### src/rtl/forwarding_unit.sv
// EX-stage bypass selector: picks the youngest in-flight result whose destination matches rs/rt.
// Optional FWD_REG0_GUARD_EN: when defined, register index 0 ($zero) never produces a hit.
module forwarding_unit #(
  parameter int DATA_W = 32,
  parameter int REG_W  = 5
) (
  input  logic              clk,
  input  logic              rst_n,
  input  logic [DATA_W-1:0] data1,
  input  logic [DATA_W-1:0] data2,
  input  logic [REG_W-1:0]  nextRD,
  input  logic [REG_W-1:0]  nextnextRD,
  input  logic [REG_W-1:0]  rs,
  input  logic [REG_W-1:0]  rt,
  output logic [DATA_W-1:0] outData,
  output logic              first,
  output logic              second
);

  logic rd1_valid;
  logic rd2_valid;
  logic hit1;
  logic hit2;

`ifdef FWD_REG0_GUARD_EN
  assign rd1_valid = (nextRD != '0);
  assign rd2_valid = (nextnextRD != '0);
`else
  assign rd1_valid = 1'b1;
  assign rd2_valid = 1'b1;
`endif

  always_comb begin
    hit1 = 1'b0;
    hit2 = 1'b0;
    hit1 = ((nextRD == rs) || (nextRD == rt)) && rd1_valid;
    hit2 = ((nextnextRD == rs) || (nextnextRD == rt)) && rd2_valid;
  end

  // hit1 has priority: the EX/MEM producer is younger than MEM/WB.
  always_ff @(posedge clk or negedge rst_n) begin
    if (!rst_n) begin
      outData <= '0;
      first   <= 1'b0;
      second  <= 1'b0;
    end else begin
      first  <= hit1;
      second <= hit2 & ~hit1;
      if (hit1)
        outData <= data1;
      else if (hit2)
        outData <= data2;
      else
        outData <= '0;
    end
  end

endmodule

### config.mk
export PLATFORM = ihp-sg13g2
export DESIGN_NAME = forwarding_unit
export DESIGN_NICKNAME = d
export VERILOG_FILES = /design/src/rtl/forwarding_unit.sv
export SDC_FILE = /design/constraint.sdc
export NUM_CORES = 1
export LEC_CHECK = 0
export ABC_AREA = 1
export BUFFER_PORTS_ARGS = -buffer_cell sg13g2_buf_2
export CORE_MARGIN = 20
export CORE_UTILIZATION = 30
export DETAILED_ROUTE_END_ITERATION = 6
export MAX_ROUTING_LAYER = Metal4
export PLACE_DENSITY_LB_ADDON = 0.08
export SETUP_SLACK_MARGIN = 0.1
export SLEW_MARGIN = 20
export SYNTH_ARGS = -nofsm -noshare
export SYNTH_HDL_FRONTEND = slang
export SYNTH_SLANG_ARGS = --single-unit
### constraint.sdc
create_clock -name clk -period 1.8 [get_ports clk]
set_input_delay 0.36 -clock clk [delete_from_list [all_inputs] [get_ports clk]]
set_output_delay 0.36 -clock clk [all_outputs]
set_load 0.005 [all_outputs]
==> impl_metrics.py, run 1 <==
metrics = {
    "status": {
        "status": "completed",
    },
    "global_routing": {
        "grt_pass1_wl_mm": 11.99,
        "grt_overflow_total": 0,
        "grt_usage_pct": 8.086,
        "grt_max_degree": 9,
        "first_global_vias": 1676,
        "grt_antenna_before_repair": 0,
    },
    "clock_tree": {
        "cts_made_buffers": 9,
        "htreeDepth": 3,
        "clkTransAtPathRegs_ps": 40,
        "root_buffer": "buf_4",
        "cts.path.max_buffers": 2,
        "hold_buffers": 0,
        "cts.repair.resized": 0,
        "cts_tree": "built",
        "clkSinkCount": 34,
        "cts_setup_buffers": 0,
    },
    "cells_and_area": {
        "antenna_cells": 0,
        "nFillCells": 611,
        "final_common_cell": "buf_2",
        "final_cell_mix": "119 x buf_2, 67 x nand2_1, 34 x dfrbpq_1",
        "fin_nets": 403,
        "drive_gt1_share_pct": 42.06,
        "areaGrowthSynthToFinish_pct": 39.83,
        "finalInstanceArea_sq_um": 4255,
    },
    "detailed_routing": {
        "via_per_inst": 4.720,
        "drc": 0,
        "dr.pass1.iters": 4,
        "wirelength_mm": 8.377,
        "ant_nets": 0,
        "post_drt_wl_per_cell_um": 26.10,
        "num_vias": 1515,
        "initialDrtViolationCount": 42,
    },
    "sta": {
        "drv_slew": 0,
        "max_freq_ghz": 0.7927,
        "hold_viol": 0,
        "finalWorstSetupSlack_ps": 538.5,
        "setup-tns-final_ps": 0,
        "period_share_pct": 70.08,
        "whs_ps": 304.2,
        "maxSlewHeadroom_pct": 90.62,
        "rsz0062_at_grt": "false",
        "min_period_ps": 1261,
        "setup_violations": 0,
        "drv_fanout": 0,
        "worst_slew_pin_slew_ps": 235.3,
    },
    "synthesis": {
        "synth_cell_types": 13,
        "ys_ff_latch": 34,
        "syn_nets": 263,
        "yosysTopAreaCell": "dfrbpq_1",
        "yosysSeqAreaShare_pct": 54.74,
        "postSynthAreaPerCell_sq_um": 17.19,
        "ys_warn_count": 1,
        "synth_top_area_share_pct": 54.74,
        "synth_area_sq_um": 3043,
        "synth_area_leaders": "dfrbpq_1 55%, nand2_1 16%, nand3_1 9.8%",
        "synthCells": 177,
    },
    "critical_path": {
        "cp_num_buf_inv": 3,
        "crit_path_top_delay_cell": "buf_1",
        "max_stage_delay_ps": 210,
        "path_class": "in -> reg",
        "critPathCaptureType": "flip-flop",
        "crit_path_start_kind": "primary input",
        "worstPathRequired_ps": 1900,
        "cp_cell_sequence": "buf_2, xor2_1, nor2_1, nor2b_1, nor2_2, buf_1, buf_1, nand3_1, nand2_1",
        "crit_fanout": 8,
        "arrival_ps": 1360,
        "crit_path_frequent_cell": "buf_1",
        "path_delay_family": "buffers and inverters",
    },
    "min_path": {
        "whs_path_depth": 3,
        "min_path_type": "in -> reg",
        "holdPathEnd": "outData[23]$_DFF_PN0_",
        "hold_start": "data1[23]",
    },
    "die": {
        "start_util_pct": 32.10,
        "rows": 25,
        "boundaryPins": 120,
        "die_area_sq_um": 19800,
        "die_y_um": 140.7,
        "die_x_um": 140.7,
        "coreArea_sq_um": 9480,
        "taps": 0,
    },
    "placement": {
        "dp_slack_ps": 290.4,
        "dpl-instance-area_sq_um": 4091,
        "finalWeightedCongestion": 0.7391,
        "numPortBuffers": 119,
        "hpwl_mm": 7.078,
    },
    "pwr": {
        "p_sw_uw": 288.3,
        "p_per_area_nw_per_um2": 394.0,
        "comb_power_share_pct": 12.4,
        "power_leakage_nw": 346.0,
        "peakVddDrop_mv": 6.318,
        "power_mw": 1.677,
        "seqPwrFrac_pct": 65.2,
        "p_clk_share_pct": 22.5,
        "swShare_pct": 17.19,
        "power.internal_mw": 1.388,
    },
    "run": {
        "cap_viol_max_count": 0,
    },
}
## Yosys cell counts
cell type / count
nand2_1: 67
dfrbpq_1: 34
nand3_1: 33
xnor2_1: 14
buf_8: 6
xor2_1: 6
nand2_2: 5
nor2_1: 4
buf_2: 3
nor2b_1: 2
inv_4: 1
nor2_2: 1
nor3_1: 1
## power groups by stage
stage	combinational (mW)	clock, mW	sequential, mW
after floorplan	0.0827	0	1.11
after CTS	0.212	0.393	1.09
after global routing	0.230	0.429	1.09
after detailed placement	0.211	0	1.10
final	0.208	0.377	1.09
after global placement	0.211	0	1.10
## tightest hold or removal path: cells and delay by family
family | cells | cell delay, ps
and+or+nand+nor | 2 | 70
buffers and inverters | 1 | 60
## worst max path at each step
stage | to | cells past startpoint | start
finish | outData[16]$_DFF_PN0_ | 9 | nextRD[2]
global route | outData[16]$_DFF_PN0_ | 9 | nextRD[2]
CTS | outData[16]$_DFF_PN0_ | 9 | nextRD[2]
detailed placement | outData[16]$_DFF_PN0_ | 9 | nextRD[2]
global placement | outData[16]$_DFF_PN0_ | 9 | rt[2]
floorplan | outData[25]$_DFF_PN0_ | 8 | rt[2]
## flip-flops by register name, indices dropped and copies added (netlist names)
| name | flops |
|---|---|
| first | 1 |
| outData | 32 |
| second | 1 |
## per-stage QoR
| stage | utilization, % | cells |
|---|---|---|
| final | 44.88 | 321 |
| after global routing | 44.88 | 321 |
| after CTS | 44.88 | 321 |
| after detailed placement | 43.16 | 306 |
| after global placement | 43.16 | 306 |
| after floorplan | - | 177 |
## cell type report
| type | instances | area (sq um) | area share, % |
|---|---|---|---|
| sequential | 34 | 1666 | 39.15 |
| inverter | 1 | 10.89 | 0.2559 |
| clock inverter | 6 | 32.66 | 0.7676 |
| multi-input combinational | 133 | 1198 | 28.14 |
| timing repair buffer | 138 | 1217 | 28.61 |
| clock buffer | 9 | 130.6 | 3.070 |
## kinds of logic after synthesis
logic type    share of synthesized area, %
simple gates                         29.82
flops                                54.74
xor+xnor                             9.541
buf+inv                              5.903
## layer usage
| layer | wire length, um | share of wire, % | GRT usage [%] |
|---|---|---|---|
| Metal4 | 26 | 0.31 | 0 |
| Metal5 | 0 | 0 | - |
| Metal2 | 4438 | 53 | 13.78 |
| Metal3 | 3912 | 47 | 9.885 |
Note: power is estimated with default switching activity, not from simulation.
==> inputs of run 2 (changes only) <==
==> constraint.sdc (replaced) <==
create_clock -name clk -period 1.26 [get_ports clk]
set_input_delay 0.252 -clock clk [delete_from_list [all_inputs] [get_ports clk]]
set_output_delay 0.252 -clock clk [all_outputs]
set_load 0.005 [all_outputs]
==> impl_metrics.py, run 2 (synthesis gave the netlist of run 1 again) <==
metrics = {
    "pwr": {
        "p_per_area_nw_per_um2": 557.9,
        "power_leakage_nw": 341.2,
        "peakVddDrop_mv": 5.645,
    },
    "clock_tree": {
        "hold_buffers": 0,
        "clkTransAtPathRegs_ps": 40,
        "htreeDepth": 3,
        "cts.repair.resized": 0,
        "cts_tree": "built",
        "cts.path.max_buffers": 2,
        "cts_setup_buffers": 0,
        "root_buffer": "buf_4",
        "clkSinkCount": 34,
        "cts_made_buffers": 9,
    },
    "cells_and_area": {
        "regMostFlops": "outData",
        "finalInstanceArea_sq_um": 4320,
        "drive_gt1_share_pct": 45.03,
        "largest_register_ff_count": 32,
        "areaGrowthSynthToFinish_pct": 41.98,
        "final_common_cell": "buf_2",
        "final_cell_mix": "125 x buf_2, 67 x nand2_1, 34 x dfrbpq_1",
        "nFillCells": 616,
        "fin_nets": 404,
        "reg_top3": "outData: 32 flops, first: 1 flops, second: 1 flops",
        "antenna_cells": 0,
    },
    "detailed_routing": {
        "drc": 0,
        "post_drt_wl_per_cell_um": 25.90,
        "wirelength_mm": 8.339,
        "via_per_inst": 4.665,
        "dr.pass1.iters": 4,
        "initialDrtViolationCount": 42,
        "num_vias": 1502,
        "ant_nets": 0,
    },
    "sta": {
        "drv_fanout": 0,
        "worst_slew_pin_slew_ps": 235.5,
        "period_share_pct": 74.71,
        "min_period_ps": 941.3,
        "rsz0062_at_grt": "false",
        "setup-tns-final_ps": 0,
        "setup_violations": 0,
        "maxSlewHeadroom_pct": 90.61,
        "hold_viol": 0,
        "drv_slew": 0,
        "max_freq_ghz": 1.062,
    },
    "die": {
        "die_area_sq_um": 19800,
        "die_x_um": 140.7,
        "die_y_um": 140.7,
        "taps": 0,
        "start_util_pct": 32.10,
        "boundaryPins": 120,
        "coreArea_sq_um": 9480,
        "rows": 25,
    },
    "placement": {
        "numPortBuffers": 119,
        "finalWeightedCongestion": 0.7160,
        "hpwl_mm": 7.037,
        "dpl-instance-area_sq_um": 4157,
    },
    "critical_path": {
        "critPathCaptureType": "flip-flop",
        "crit_path_frequent_cell": "buf_2",
        "crit_fanout": 8,
        "crit_path_start_kind": "primary input",
        "max_stage_delay_ps": 150,
        "arrival_ps": 1050,
        "worstPathRequired_ps": 1370,
        "crit_path_top_delay_cell": "buf_2",
        "cp_cell_sequence": "buf_2, xor2_1, nor2_1, nor2b_1, nor2_2, buf_2, buf_2, nand3_1, nand2_1",
        "path_class": "in -> reg",
    },
    "global_routing": {
        "grt_usage_pct": 8.222,
        "grt_antenna_before_repair": 0,
        "grt_pass1_wl_mm": 12.05,
        "grt_overflow_total": 0,
        "grt_max_degree": 9,
        "first_global_vias": 1685,
    },
    "min_path": {
        "holdPathEnd": "outData[28]$_DFF_PN0_",
        "hold_start": "data1[28]",
        "min_path_type": "in -> reg",
        "whs_path_depth": 3,
    },
    "run": {
        "cap_viol_max_count": 0,
    },
    "status": {
        "status": "completed",
    },
}
run 2: cell count changes in the layout (fill, tap and decap cells not counted):
cell   before  now
buf_8       0    2
buf_1      19   10
buf_4       9   11
buf_2     119  125
run 2: how the worst max path moves through the flow:
stage | from | endpoint | slack, ps | depth (start not counted)
2_1_floorplan | rt[2] | outData[25]$_DFF_PN0_ | 270 | 8
3_3_place_gp | rt[2] | outData[25]$_DFF_PN0_ | 80 | 9
3_5_place_dp | rs[0] | outData[18]$_DFF_PN0_ | 80 | 9
4_1_cts | rs[0] | outData[25]$_DFF_PN0_ | 320 | 9
5_1_grt | rs[0] | outData[29]$_DFF_PN0_ | 230 | 10
6_report | nextRD[2] | outData[22]$_DFF_PN0_ | 320 | 9
run 2: critical path, delay by kind of cell:
family / cells / cell delay (ps)
XOR/XNOR: 1 / 100
buffers and inverters: 3 / 360
AND/OR/NAND/NOR: 5 / 350
run 2: where the power goes:
| group | switching (mW) | total, mW | internal [mW] |
|---|---|---|---|
| clock network | 0.267 | 0.543 | 0.276 |
| logic | 0.140 | 0.307 | 0.167 |
| registers | 0.00908 | 1.56 | 1.55 |
| total | 0.416 | 2.41 | 1.99 |
run 2: routing by layer:
layer	vias to the layer above	global-route usage (%)	routed length, um
Metal1	878	-	-
Metal2	613	14.62	4432
Metal3	11	9.598	3814
Metal4	0	0	91
Metal5	-	-	0
run 2: stage by stage:
stage / hold WS (ps) / setup slack (ps) / cells / power, mW / util [%]
2_1_floorplan: 348.3 / 270.2 / 177 / 1.701 / -
3_3_place_gp: 420.3 / 80.87 / 307 / 1.891 / 43.85
3_5_place_dp: 421.6 / 80.36 / 307 / 1.892 / 43.85
4_1_cts: 177.6 / 319.5 / 322 / 2.439 / 45.57
5_1_grt: 171.1 / 227.4 / 322 / 2.509 / 45.57
6_report: 188.0 / 318.7 / 322 / 2.410 / 45.57
run 2: area by class of cell:
cell class,count,area [sq um],share of cell area [%]
inverter,1,10.89,0.2520
multi-input combinational,133,1198,27.72
clock buffer,9,130.6,3.024
sequential,34,1666,38.56
timing repair buffer,139,1283,29.69
clock inverter,6,32.66,0.7560
==> inputs of run 3 (changes only) <==
--- a/config.mk
+++ b/config.mk
@@ -5,7 +5,7 @@
 export SDC_FILE = /design/constraint.sdc
 export NUM_CORES = 1
 export LEC_CHECK = 0
-export ABC_AREA = 1
+export ABC_AREA = 0
 export BUFFER_PORTS_ARGS = -buffer_cell sg13g2_buf_2
 export CORE_MARGIN = 20
 export CORE_UTILIZATION = 30
==> constraint.sdc (replaced) <==
create_clock -name clk -period 1 [get_ports clk]
set_input_delay 0.2 -clock clk [delete_from_list [all_inputs] [get_ports clk]]
set_output_delay 0.2 -clock clk [all_outputs]
set_load 0.005 [all_outputs]
==> impl_metrics.py, run 3 <==
metrics = {
    "detailed_routing": {
        "metal3_length_mm": 3.325,
        "ant_nets": 0,
        "dr.max_layer_used": "Metal4",
        "num_vias": 1363,
        "metal2_length_mm": 4.600,
        "via_per_inst": 4.716,
        "post_drt_wl_per_cell_um": 27.48,
        "drc": 0,
        "initialDrtViolationCount": 32,
        "wirelength_mm": 7.941,
        "wl_metal4_um": 16,
        "dr.pass1.iters": 7,
    },
    "synthesis": {
        "syn_nets": 224,
        "synth_area_leaders": "dfrbpq_1 54%, mux2_1 17%, nor2b_1 9.4%",
        "ys_warn_count": 1,
        "synth_area_sq_um": 3103,
        "ys_ff_latch": 34,
        "yosysSeqAreaShare_pct": 53.69,
        "synthFlopType": "dfrbpq_1",
        "synth_top_area_share_pct": 53.69,
        "synth_most_common_cell": "dfrbpq_1",
        "synthCells": 138,
        "netlist_top_cells_count": "34 x dfrbpq_1, 32 x nor2b_1, 29 x mux2_1",
        "yosysTopAreaCell": "dfrbpq_1",
        "postSynthAreaPerCell_sq_um": 22.48,
        "synth_cell_types": 11,
    },
    "global_routing": {
        "grt_pass1_wl_mm": 10.87,
        "grt_usage_pct": 7.481,
        "grt_antenna_before_repair": 0,
        "grt_overflow_total": 0,
        "grt_max_degree": 9,
        "first_global_vias": 1489,
    },
    "min_path": {
        "hold_start": "data1[8]",
        "min_path_type": "in -> reg",
        "holdPathEnd": "outData[8]$_DFF_PN0_",
        "whs_path_depth": 2,
    },
    "sta": {
        "rsz0062_at_grt": "true",
        "setup-tns-final_ps": 0,
        "drv_fanout": 0,
        "worst_slew_pin_slew_ps": 214.7,
        "finalWorstSetupSlack_ps": 97.91,
        "maxSlewHeadroom_pct": 91.44,
        "period_share_pct": 90.21,
        "drv_slew": 0,
        "min_period_ps": 902.1,
        "max_freq_ghz": 1.109,
        "hold_viol": 0,
        "setup_violations": 0,
    },
    "die": {
        "coreArea_sq_um": 9954,
        "die_y_um": 141.7,
        "start_util_pct": 31.17,
        "rows": 26,
        "die_x_um": 141.7,
        "boundaryPins": 120,
        "taps": 0,
        "die_area_sq_um": 20080,
    },
    "placement": {
        "dp_slack_ps": -156.4,
        "placedCellCount": 270,
        "finalWeightedCongestion": 0.7047,
        "numPortBuffers": 119,
        "hpwl_mm": 6.684,
    },
    "cells_and_area": {
        "regMostFlops": "outData",
        "largest_register_ff_count": 32,
        "final_cell_mix": "112 x buf_2, 34 x dfrbpq_1, 29 x nor2b_1, 29 x mux2_1, 20 x xor2_1",
        "reg_top3": "outData: 32 flops, first: 1 flops, second: 1 flops",
        "drive_gt1_share_pct": 52.25,
        "antenna_cells": 0,
        "areaGrowthSynthToFinish_pct": 50.94,
        "final_common_cell": "buf_2",
        "fin_nets": 371,
        "layoutNonFillerInstCount": 289,
    },
    "clock_tree": {
        "htreeDepth": 3,
        "root_buffer": "buf_4",
        "clkTransAtPathRegs_ps": 40,
        "cts_made_buffers": 9,
        "cts.path.max_buffers": 2,
        "clkSinkCount": 34,
        "cts_tree": "built",
        "hold_buffers": 0,
    },
    "critical_path": {
        "worstPathRequired_ps": 1100,
        "crit_path_start_kind": "primary input",
        "path_class": "in -> reg",
        "critPathCaptureType": "flip-flop",
        "crit_fanout": 8,
        "arrival_ps": 1010,
    },
    "pwr": {
        "peakVddDrop_mv": 5.362,
        "p_clk_share_pct": 21.2,
        "swShare_pct": 15.81,
        "p_sw_uw": 494.5,
        "comb_power_share_pct": 15.9,
        "seqPwrFrac_pct": 62.9,
        "power.internal_mw": 2.633,
        "p_per_area_nw_per_um2": 667.8,
        "power_leakage_nw": 362.7,
    },
    "status": {
        "status": "completed",
    },
    "run": {
        "cap_viol_max_count": 0,
    },
}
[run 3: repair_timing]
action	4_1_cts	5_1_grt
pin swaps	2	8
endpoints found under the hold margin	0	0
setup buffers	3	1
setup endpoints to repair	25	32
resized for setup	5	19
[run 3: worst max-delay path by stage]
stage	slack, ps	startpoint	end	cells after the start
2_1_floorplan	90	nextRD[4]	outData[10]$_DFF_PN0_	6
3_3_place_gp	-140	nextRD[4]	outData[28]$_DFF_PN0_	7
3_5_place_dp	-160	nextRD[4]	outData[21]$_DFF_PN0_	7
4_1_cts	100	nextRD[4]	outData[21]$_DFF_PN0_	7
5_1_grt	50	rs[1]	outData[10]$_DFF_PN0_	7
6_report	100	nextRD[1]	outData[17]$_DFF_PN0_	7
[run 3: worst max-delay path, cell delays in order]
cell     delay (ps)
buf_8            50
xor2_1          140
nor3_2           70
a22oi_1         130
buf_4           160
buf_8           100
mux2_1          150
[run 3: layout make-up]
cell class                      count  area [sq um]
Clock buffer                        9         130.6
Inverter                            1         5.443
Sequential cell                    34          1666
Timing Repair Buffer              144          1555
Clock inverter                      6         32.66
Multi-Input combinational cell     95          1294
Fill cell                         603          5271
[run 3: per-layer routing]
metal | vias to the layer above | track usage, %
Metal5 | - | -
Metal4 | 0 | 0
Metal3 | 6 | 8.268
Metal2 | 573 | 13.91
Metal1 | 784 | -
[run 3: kinds of logic after synthesis]
kind of cell,count (synthesis),synth area share [%]
multiplexers,32,18.89
flip-flops,34,53.69
XOR/XNOR,20,9.357
AND/OR/NAND/NOR,41,11.70
buffers and inverters,9,5.673
AO/OA/AOI/OAI,2,0.6993
[run 3: through the flow]
| stage | area (sq um) | utilization, % | total power, mW | hold slack [ps] |
|---|---|---|---|---|
| detailed placement | 4257 | 42.76 | 2.437 | 393.2 |
| global route | 4683 | 47.05 | 3.258 | 140.1 |
| CTS | 4482 | 45.02 | 3.125 | 153.5 |
| floorplan | 3103 | - | 2.198 | 297.0 |
| finish | 4683 | 47.05 | 3.127 | 168.6 |
| global placement | 4257 | 42.76 | 2.436 | 393.3 |
[run 3: power by group through the flow]
stage | logic [mW] | clock network [mW] | registers [mW]
after global placement | 0.448 | 0 | 1.99
after floorplan | 0.204 | 0 | 1.99
after global routing | 0.536 | 0.753 | 1.97
after detailed placement | 0.448 | 0 | 1.99
final | 0.498 | 0.662 | 1.97
after CTS | 0.462 | 0.696 | 1.97
